$ cat src/rtl/div_pkg.sv
// rtl/div_pkg.sv - shared state encoding and counter sizing for the sequential divider
package div_pkg;

  typedef enum logic [1:0] {
    S_IDLE = 2'd0,
    S_ITER = 2'd1,
    S_FIX  = 2'd2,
    S_DONE = 2'd3
  } state_t;

  function automatic int cnt_w(input int width);
    return $clog2(width + 1);
  endfunction

endpackage

$ cat src/rtl/div_penc.sv
// rtl/div_penc.sv - leading-one priority encoder with all-zero flag
module div_penc #(
  parameter int WIDTH = 8
) (
  input  logic [WIDTH-1:0]         vec,
  output logic [$clog2(WIDTH)-1:0] idx,
  output logic                     zero
);

  localparam int IW = $clog2(WIDTH);

  // Highest set bit wins because later iterations overwrite earlier ones.
  always_comb begin
    idx = '0;
    for (int i = 0; i < WIDTH; i++) begin
      if (vec[i]) idx = IW'(i);
    end
  end

  assign zero = ~|vec;

endmodule

$ cat src/rtl/div_seq_n.sv
// rtl/div_seq_n.sv - normalising restoring divider with start/ready handshake; DIV_SIGNED_EN adds signed mode
module div_seq_n #(
  parameter int WIDTH = 8
) (
  input  logic             clk_in,
  input  logic             rst,
  input  logic             start,
`ifdef DIV_SIGNED_EN
  input  logic             signed_mode,
`endif
  input  logic [WIDTH-1:0] dividend,
  input  logic [WIDTH-1:0] divisor,
  output logic             ready,
  output logic             done,
  output logic [WIDTH-1:0] quotient,
  output logic [WIDTH-1:0] remainder,
  output logic             dbz
);
  import div_pkg::*;

  localparam int CNT_W = cnt_w(WIDTH);
  localparam int PW    = $clog2(WIDTH);

  state_t           state_q, state_d;
  logic [CNT_W-1:0] cnt_q, cnt_d;
  logic [WIDTH-1:0] ndiv_q, ndiv_d;
  logic [WIDTH-1:0] rem_q, rem_d;
  logic [WIDTH-1:0] quo_q, quo_d;
  logic             dbz_q, dbz_d;

  logic [WIDTH-1:0] a_mag, b_mag;
  logic [PW-1:0]    lead;
  logic             b_zero;
  logic [CNT_W-1:0] shamt;

`ifdef DIV_SIGNED_EN
  logic fix_q, fix_d, qneg_q, qneg_d, rneg_q, rneg_d;
  logic a_neg, b_neg;

  assign a_neg = signed_mode & dividend[WIDTH-1];
  assign b_neg = signed_mode & divisor[WIDTH-1];
  assign a_mag = a_neg ? -dividend : dividend;
  assign b_mag = b_neg ? -divisor  : divisor;
`else
  assign a_mag = dividend;
  assign b_mag = divisor;
`endif

  div_penc #(.WIDTH(WIDTH)) u_penc (
    .vec  (b_mag),
    .idx  (lead),
    .zero (b_zero)
  );

  // Shift that puts the divisor's leading one at the MSB; also sets the iteration count.
  assign shamt = CNT_W'(WIDTH - 1) - CNT_W'(lead);

  always_comb begin
    state_d = state_q;
    cnt_d   = cnt_q;
    ndiv_d  = ndiv_q;
    rem_d   = rem_q;
    quo_d   = quo_q;
    dbz_d   = dbz_q;
`ifdef DIV_SIGNED_EN
    fix_d   = fix_q;
    qneg_d  = qneg_q;
    rneg_d  = rneg_q;
`endif
    case (state_q)
      S_IDLE, S_DONE: begin
        if (start) begin
          state_d = S_ITER;
          dbz_d   = b_zero;
          if (b_zero) begin
            quo_d  = '1;
            rem_d  = dividend;
            ndiv_d = '0;
            cnt_d  = CNT_W'(1);
          end else begin
            quo_d  = '0;
            rem_d  = a_mag;
            ndiv_d = b_mag << shamt;
            cnt_d  = shamt + CNT_W'(1);
          end
`ifdef DIV_SIGNED_EN
          fix_d  = signed_mode & ~b_zero;
          qneg_d = a_neg ^ b_neg;
          rneg_d = a_neg;
`endif
        end
      end
      S_ITER: begin
        // A divide-by-zero result is already loaded; this cycle only paces done.
        if (!dbz_q) begin
          if (rem_q >= ndiv_q) begin
            rem_d = rem_q - ndiv_q;
            quo_d = {quo_q[WIDTH-2:0], 1'b1};
          end else begin
            quo_d = {quo_q[WIDTH-2:0], 1'b0};
          end
          ndiv_d = ndiv_q >> 1;
        end
        cnt_d = cnt_q - CNT_W'(1);
        if (cnt_q == CNT_W'(1)) begin
`ifdef DIV_SIGNED_EN
          state_d = fix_q ? S_FIX : S_DONE;
`else
          state_d = S_DONE;
`endif
        end
      end
`ifdef DIV_SIGNED_EN
      S_FIX: begin
        quo_d   = qneg_q ? -quo_q : quo_q;
        rem_d   = rneg_q ? -rem_q : rem_q;
        state_d = S_DONE;
      end
`endif
      default: state_d = S_IDLE;
    endcase
  end

  always_ff @(posedge clk_in) begin
    if (rst) begin
      state_q <= S_IDLE;
      cnt_q   <= '0;
      ndiv_q  <= '0;
      rem_q   <= '0;
      quo_q   <= '0;
      dbz_q   <= 1'b0;
`ifdef DIV_SIGNED_EN
      fix_q   <= 1'b0;
      qneg_q  <= 1'b0;
      rneg_q  <= 1'b0;
`endif
    end else begin
      state_q <= state_d;
      cnt_q   <= cnt_d;
      ndiv_q  <= ndiv_d;
      rem_q   <= rem_d;
      quo_q   <= quo_d;
      dbz_q   <= dbz_d;
`ifdef DIV_SIGNED_EN
      fix_q   <= fix_d;
      qneg_q  <= qneg_d;
      rneg_q  <= rneg_d;
`endif
    end
  end

  assign ready     = (state_q == S_IDLE) || (state_q == S_DONE);
  assign done      = (state_q == S_DONE);
  assign quotient  = quo_q;
  assign remainder = rem_q;
  assign dbz       = dbz_q;

endmodule

$ cat config.mk
export PLATFORM = asap7
export DESIGN_NAME = div_seq_n
export DESIGN_NICKNAME = d
export VERILOG_FILES = /design/src/rtl/div_pkg.sv /design/src/rtl/div_penc.sv /design/src/rtl/div_seq_n.sv
export SDC_FILE = /design/constraint.sdc
export NUM_CORES = 1
export LEC_CHECK = 0
export ABC_AREA = 1
export BUFFER_PORTS_ARGS = -buffer_cell BUFx3_ASAP7_75t_R
export CAP_MARGIN = 20
export CORE_UTILIZATION = 50
export CORNER = TC
export CTS_CLUSTER_SIZE = 20
export DETAILED_ROUTE_END_ITERATION = 8
export GPL_ROUTABILITY_DRIVEN = 0
export HOLD_SLACK_MARGIN = 10.0
export PLACE_DENSITY = 0.75
export SYNTH_ARGS = -nofsm -noshare
export SYNTH_HDL_FRONTEND = slang
export SYNTH_HIERARCHICAL = 1
export SYNTH_MINIMUM_KEEP_SIZE = 0
export SYNTH_SLANG_ARGS = --single-unit
export TNS_END_PERCENT = 5
$ cat constraint.sdc
# times in ps, capacitances in fF
create_clock -name clk_in -period 300 [get_ports clk_in]
set_clock_uncertainty 15 [all_clocks]
set_input_delay 30 -clock clk_in [delete_from_list [all_inputs] [get_ports clk_in]]
set_output_delay 30 -clock clk_in [all_outputs]
set_load 2 [all_outputs]
==> results.tsv, run 1 <==
metric	value	unit
end-of-flow core utilization	62.3	%
die boundary height	10.5	µm
proportion of netlist area held by the largest area contributor	25.0	%
Wirelength per Cell	1.48	µm
number of clock buffers inserted by TritonCTS	5	
per-cell via count in the routed design	6.14	
insertion delay to the later sink of the worst-skew pair	51	ps
worst-path maximum fanout	24	
dominant combinational cell family by area after synthesis	compound AO/OA/AOI/OAI gates	
fraction of layout cells with a size suffix above 1	37.3	%
cell types with the largest area share after synthesis	DFFHQNx1_ASAP7_75t_R 25%, AOI21x1_ASAP7_75t_R 13%, NAND2x1_ASAP7_75t_R 8.2%, OA21x2_ASAP7_75t_R 7.9%, INVx1_ASAP7_75t_R 6.6%	
worst rel slew slack	55.5	%
TritonRoute pass-1 iters	4	
FILL cells	406	
count of buffers from port buffering	37	
most common library cell in the layout ignoring fill and taps	BUFx3_ASAP7_75t_R	
pin slew with the least headroom to its limit	142	ps
half-perimeter wire length of the detailed placement result	538	µm
Lkg Pwr	36.9	nW
Final Critical Period	291	ps
count of routing violations after the opening detailed-route iteration	24	
number of ports placed on the die boundary	38	
sum of overflow across all layers after global routing	0	
area leader, netlist	DFFHQNx1_ASAP7_75t_R	
Initial Utilization	51.0	%
async set or reset register ratio after synthesis	0	%
clock tree root driver cell	BUFx2_ASAP7_75t_R	
area of the core	71.0	µm²
result of the run	finished clean	
post-synthesis instance area	36.2	µm²
Startpoint Class	flop	
Place WS	10.9	ps
area enclosed by the die boundary	110	µm²
Final Hold Violating Endpoints	0	
complex-gate fraction of the synthesized area	38.3	%
data arrival time of the critical path	311	ps
global-route wire length before repair	1150	µm
via count	2802	
Antenna Nets Post-Route	0	
total global routing track utilization	7.95	%
htree depth	2	
kind of critical path	reg2reg	
CTS Sinks	31	
Setup TNS Final	0	ps
Post-Syn Instances	323	
setup slack of the critical path after layout	8.81	ps
via count of the first global-routing pass	2733	
area after detailed placement	42.3	µm²
Yosys reg bits	31	
Max Root-Sink Buffers	2	
nets@finish	413	
worst min path class	in2reg	
pin count of the biggest net entering global routing	25	
multi-input combinational cell area	23.7	µm²
crit end category	flop	
prevailing post-synth register cell	DFFHQNx1_ASAP7_75t_R	
final setup violation count	0	
Cell variety after synth	31	
CP required	320	ps
register area	9.04	µm²
Slew Limit Fails	0	
post-CTS clock slew at the launch and capture registers of the worst setup and hold paths	32	ps
Fmax achieved	3.43	GHz
die outline width	10.5	µm
cell area after layout	44.2	µm²
final worst path period share	97.1	%
peak ir drop on the vdd network	2.66	mV
most used cells in the layout excluding fill and tap cells	57 x BUFx3_ASAP7_75t_R, 54 x INVx1_ASAP7_75t_R, 39 x AOI21x1_ASAP7_75t_R	
sequential element share of the synthesized area	25.0	%
worst hold slack across all endpoints	13.1	ps
TritonCTS clock tree	built	
synth warn	33	
total number of placement rows	31	
max-cap viol count	0	
net count after synthesis	343	
unrepaired setup endpoints after global routing	no	
Synth Area per Inst	0.112	µm²
arithmetic-cell share of the synthesized area counting full adders, half adders and majority gates	0.564	%
ant diodes	0	
routed wire length	675	µm
post-synthesis share of cell area spent on and, or, nand and nor gates	21.8	%
xor/xnor cell area share of the yosys netlist	4.87	%
power density cells	11300	nW/µm²
area grow syn2layout	22.2	%
count of unresolved DRC violations after routing	0	
## logic make-up after synthesis
family | after synthesis
DFF | 31
xor gates and xnor gates | 11
and+or+nand+nor | 86
AOI/OAI and AO/OA | 126
adders and majority gates | 1
buffers and inverters | 68
## metal layers
layer  part of all wire, %  track usage [%]  vias to the layer above  wire (µm)
M1                       -                -                     1194          -
M7                       0                0                        -          0
M3                      51             17.1                      107        347
M2                      39             16.7                     1474        261
M4                     6.1             1.80                       27         41
M5                     3.7             2.68                        0         25
M6                       0                0                        0          0
## final timing paths
check              start      endpoint  depth (start not counted)  slack, ps
min          dividend[2]  remainder[2]                          5         13
min reg2reg  quotient[7]   quotient[7]                          1         37
max           state_q[0]     ndiv_q[0]                          7          9
max reg2reg   state_q[0]     ndiv_q[0]                          7          9
## state kept, by name, indices dropped and copies added, names as in the netlist
signal / cells
cnt_q: 4
dbz: 1
ndiv_q: 8
quotient: 8
remainder: 8
state_q: 2
## synthesized netlist by cell type, drive strengths merged (6+ instances only)
library cell  count
NOR2             25
OAI21            20
AO21             27
INV              58
NAND2            37
AND3              6
XNOR2            10
DFFHQN           31
BUF              10
AOI21            39
OA21             28
AND2             12
## per-stage QoR
stage	cells	total power [mW]
6_report	456	0.501
3_5_place_dp	432	0.424
4_1_cts	453	0.502
5_1_grt	456	0.519
2_1_floorplan	323	0.368
3_3_place_gp	432	0.422
## power breakdown
part	leakage, nW	switching [mW]	internal, mW
clock	0.784	0.0420	0.0373
sequential	7.00	0.0151	0.144
combinational	29.1	0.142	0.120
## layout make-up
type | instances | area share, %
timing repair buffer | 73 | 14.2
sequential | 31 | 20.4
clock buffer | 8 | 1.62
inverter | 58 | 6.00
multi-input combinational | 224 | 53.6
tap | 62 | 4.09
## worst max-delay path, stage by stage, from the launching register on
cell	delay, ps
DFFHQNx1_ASAP7_75t_R	66
INVx2_ASAP7_75t_R	20
NAND2x2_ASAP7_75t_R	20
BUFx6f_ASAP7_75t_R	32
AND3x2_ASAP7_75t_R	48
INVx1_ASAP7_75t_R	18
OR3x1_ASAP7_75t_R	32
AOI221x1_ASAP7_75t_R	16
## what timing repair did
item                                    in CTS  in global routing
hold buffers                                13                  1
gates resized for setup                      0                  1
endpoints found under the setup margin       0                  1
setup buffers                                0                  2
endpoints found under the hold margin       25                  1
Note: power is estimated with default switching activity, not from simulation.
==> inputs of run 2 (changes only) <==
==> config.mk (replaced) <==
export PLATFORM = asap7
export DESIGN_NAME = div_seq_n
export DESIGN_NICKNAME = d
export VERILOG_FILES = /design/src/rtl/div_pkg.sv /design/src/rtl/div_penc.sv /design/src/rtl/div_seq_n.sv
export SDC_FILE = /design/constraint.sdc
export NUM_CORES = 1
export LEC_CHECK = 0
export ABC_AREA = 1
export CAP_MARGIN = 25
export CORE_UTILIZATION = 50
export CORNER = TC
export CTS_CLUSTER_SIZE = 20
export DETAILED_ROUTE_END_ITERATION = 8
export DONT_BUFFER_PORTS = 1
export GPL_ROUTABILITY_DRIVEN = 0
export HOLD_SLACK_MARGIN = 10.0
export PLACE_DENSITY = 0.7
export SYNTH_ARGS = -nofsm -noshare
export SYNTH_HDL_FRONTEND = slang
export SYNTH_SLANG_ARGS = --single-unit
export TNS_END_PERCENT = 5
==> run 2 against run 1 <==
Effect of this change:
- the flow now finishes with violations (negative hold slack, negative setup slack)
- wire length decreased by 2.1%
- clock power decreased by 23%
- worst setup slack got worse by 15 ps
- sequential power about the same
- sequential share of layout area increased by 1.9 points
- cell area decreased by 8.7%
- non-clock buffer count decreased by 20
- die area decreased by 3.4%
- count of clock-buffer cells in the layout decreased by 2
- combinational power decreased by 9.5%
- largest power group unchanged
==> results.tsv, run 2 <==
metric	value	unit	change
result of the run	finished with violations		was finished clean
violated checks	negative hold slack, negative setup slack		
post-CTS clock slew at the launch and capture registers of the worst setup and hold paths	30	ps	was 32 ps
TritonRoute pass-1 iters	2		was 4
Max Root-Sink Buffers	2		unchanged
via count of the first global-routing pass	2524		was 2,733
Slew Limit Fails	0		unchanged
hold buffers post-CTS	24		was 13
global-route wire length before repair	1110	µm	was 1150 µm
CP required	322	ps	was 320 ps
die boundary height	10.3	µm	was 10.5 µm
Post-Syn Instances	304		was 323
number of cells traversed by the worst hold path	1		was 5
Setup TNS Final	-30.0	ps	was 0 ps
unrepaired setup endpoints after global routing	yes		was no
final setup violation count	9		was 0
area leader, netlist	DFFHQNx1_ASAP7_75t_R		unchanged
Startpoint Class	flop		unchanged
synth warn	1		was 33
count of routing violations after the opening detailed-route iteration	49		was 24
ant diodes	0		unchanged
peak ir drop on the vdd network	2.77	mV	was 2.66 mV
Final Hold Violating Endpoints	16		was 0
Fmax achieved	3.27	GHz	was 3.43 GHz
htree depth	2		unchanged
number of clock buffers inserted by TritonCTS	5		unchanged
multi-input combinational cell area	22.2	µm²	was 23.7 µm²
pin slew with the least headroom to its limit	144	ps	was 142 ps
most repeated cell in the gate-level netlist after synthesis	INVx1_ASAP7_75t_R		unchanged
Wirelength per Cell	1.61	µm	was 1.48 µm
count of buffers from port buffering	0		was 37
number of cells on the worst reg-to-reg path	12		was 7
most used cells in the layout excluding fill and tap cells	45 x INVx1_ASAP7_75t_R, 37 x AOI21x1_ASAP7_75t_R, 31 x DFFHQNx1_ASAP7_75t_R		was 57 x BUFx3_ASAP7_75t_R, 54 x INVx1_ASAP7_75t_R, 39 x AOI21x1_ASAP7_75t_R
Initial Utilization	51.8	%	was 51.0%
area grow syn2layout	16.5	%	was 22.2%
proportion of netlist area held by the largest area contributor	26.1	%	was 25.0%
half-perimeter wire length of the detailed placement result	501	µm	was 538 µm
final worst path period share	102	%	was 97.1%
Place WS	-6.41	ps	was 10.9 ps
Cell variety after synth	30		was 31
clock tree root driver cell	BUFx2_ASAP7_75t_R		unchanged
destination of the worst register-to-register timing path	remainder[7]		was ndiv_q[0]
area enclosed by the die boundary	107	µm²	was 110 µm²
area of the core	66.9	µm²	was 71.0 µm²
startpoint of the most critical hold path	rst		was dividend[2]
total number of placement rows	30		was 31
setup slack of the critical path after layout	-5.83	ps	was 8.81 ps
pin count of the biggest net entering global routing	28		was 25
TritonCTS clock tree	built		unchanged
CTS Sinks	31		unchanged
FILL cells	391		was 406
kind of critical path	reg2reg		unchanged
routed wire length	661	µm	was 675 µm
sequential element share of the synthesized area	26.1	%	was 25.0%
worst setup slack for register-to-register paths	-6	ps	was 9 ps
most common library cell in the layout ignoring fill and taps	INVx1_ASAP7_75t_R		was BUFx3_ASAP7_75t_R
fraction of layout cells with a size suffix above 1	33.3	%	was 37.3%
post-synthesis instance area	34.7	µm²	was 36.2 µm²
endpoint with the worst hold slack	ndiv_q[7]		was remainder[2]
power density cells	11300	nW/µm²	about the same
worst hold slack across all endpoints	-47.0	ps	was 13.1 ps
number of ports placed on the die boundary	38		unchanged
prevailing post-synth register cell	DFFHQNx1_ASAP7_75t_R		unchanged
worst min path class	in2reg		unchanged
cell types with the largest area share after synthesis	DFFHQNx1_ASAP7_75t_R 26%, AOI21x1_ASAP7_75t_R 12%, OAI21x1_ASAP7_75t_R 9.8%, AO21x1_ASAP7_75t_R 7.3%, NOR2x1_ASAP7_75t_R 6.8%		was DFFHQNx1_ASAP7_75t_R 25%, AOI21x1_ASAP7_75t_R 13%, NAND2x1_ASAP7_75t_R 8.2%, OA21x2_ASAP7_75t_R 7.9%, INVx1_ASAP7_75t_R 6.6%
beginning of the worst register-to-register path	ndiv_q[0]		was state_q[0]
Yosys reg bits	31		unchanged
Synth Area per Inst	0.114	µm²	was 0.112 µm²
count of unresolved DRC violations after routing	0		unchanged
async set or reset register ratio after synthesis	0	%	unchanged
per-cell via count in the routed design	6.39		was 6.14
nets@finish	372		was 413
crit end category	flop		unchanged
worst rel slew slack	55.1	%	was 55.5%
register area	9.04	µm²	unchanged
via count	2625		was 2,802
Final Critical Period	306	ps	was 291 ps
total global routing track utilization	7.83	%	was 7.95%
insertion delay to the later sink of the worst-skew pair	51	ps	about the same
Lkg Pwr	31.6	nW	was 36.9 nW
leading cell types by count after synthesis	47 x INVx1_ASAP7_75t_R, 37 x AOI21x1_ASAP7_75t_R, 31 x DFFHQNx1_ASAP7_75t_R		was 55 x INVx1_ASAP7_75t_R, 39 x AOI21x1_ASAP7_75t_R, 34 x NAND2x1_ASAP7_75t_R
max-cap viol count	0		unchanged
worst-path maximum fanout	5		was 24
Antenna Nets Post-Route	0		unchanged
net count after synthesis	324		was 343
die outline width	10.3	µm	was 10.5 µm
sum of overflow across all layers after global routing	0		unchanged
data arrival time of the critical path	328	ps	was 311 ps
-- run 2: cell types whose count changed after synthesis, moves of 4 or more --
cell                 previous run  this run
INVx1_ASAP7_75t_R              55        47
NAND2x1_ASAP7_75t_R            34        23
NOR2x1_ASAP7_75t_R             23        27
OA21x2_ASAP7_75t_R             28        22
OAI21x1_ASAP7_75t_R            20        29
XNOR2x2_ASAP7_75t_R            10         2
XOR2x2_ASAP7_75t_R              1        10
-- run 2: how the worst max path moves through the flow --
stage / from / end / slack, ps / cells past startpoint
2_1_floorplan: ndiv_q[0] / remainder[6] / -30 / 12
3_3_place_gp: ndiv_q[0] / remainder[7] / 1 / 12
3_5_place_dp: ndiv_q[0] / remainder[4] / -6 / 12
4_1_cts: ndiv_q[0] / remainder[4] / -3 / 12
5_1_grt: ndiv_q[0] / remainder[1] / -17 / 12
6_report: ndiv_q[0] / remainder[7] / -6 / 12
-- run 2: report_power, final --
group,internal [mW],switching (mW),leakage [nW]
Sequential,0.145,0.0141,7.01
Combinational,0.115,0.122,24.2
Clock,0.0204,0.0403,0.409
-- run 2: layer usage --
layer,track usage (%),wire [µm],vias to the layer above
M1,-,-,1082
M7,0,0,-
M5,1.83,19,0
M2,16.9,267,1409
M6,0,0,0
M4,2.40,48,24
M3,16.6,325,110
-- run 2: logic make-up after synthesis --
family          after synthesis  share of synthesized area, %
compound gates              124                          39.1
xor+xnor                     12                          5.55
fa+ha+maj                     2                         0.967
buf+inv                      65                          10.2
flops                        31                          26.1
simple gates                 70                          18.2
-- run 2: worst max-delay path: stages, from the launching register on --
cell and delay, ps:
DFFHQNx1_ASAP7_75t_R 61, INVx2_ASAP7_75t_R 17, NAND2x2_ASAP7_75t_R 11, INVx2_ASAP7_75t_R 13, FAx1_ASAP7_75t_R 22, INVx1_ASAP7_75t_R 17, NOR2x1_ASAP7_75t_R 14, OA21x2_ASAP7_75t_R 27
AOI21x1_ASAP7_75t_R 14, AOI21x1_ASAP7_75t_R 19, BUFx3_ASAP7_75t_R 30, OA21x2_ASAP7_75t_R 21, AOI21x1_ASAP7_75t_R 11
-- run 2: layout make-up --
| class | count | share of cell area [%] |
|---|---|---|
| clock buffer | 6 | 1.08 |
| timing repair buffer | 53 | 11.2 |
| sequential | 31 | 22.4 |
| tap | 60 | 4.33 |
| inverter | 53 | 6.17 |
| multi-input combinational | 208 | 54.9 |
-- run 2: what timing repair did --
| item | CTS | global route |
|---|---|---|
| cloned | 0 | 1 |
| pin swaps | 0 | 1 |
| setup endpoints to repair | 9 | 10 |
| setup buffers | 3 | 4 |
| resized for setup | 0 | 4 |
| hold endpoints to repair | 27 | 16 |
-- run 2: stage by stage --
step	util, %	total power, mW	std cells	instance area, µm²
after CTS	59.5	0.451	406	39.8
after global placement	55.9	0.381	373	37.4
after detailed placement	55.9	0.384	373	37.4
after floorplan	-	0.355	304	34.7
after global routing	60.4	0.473	411	40.4
final	60.4	0.456	411	40.4
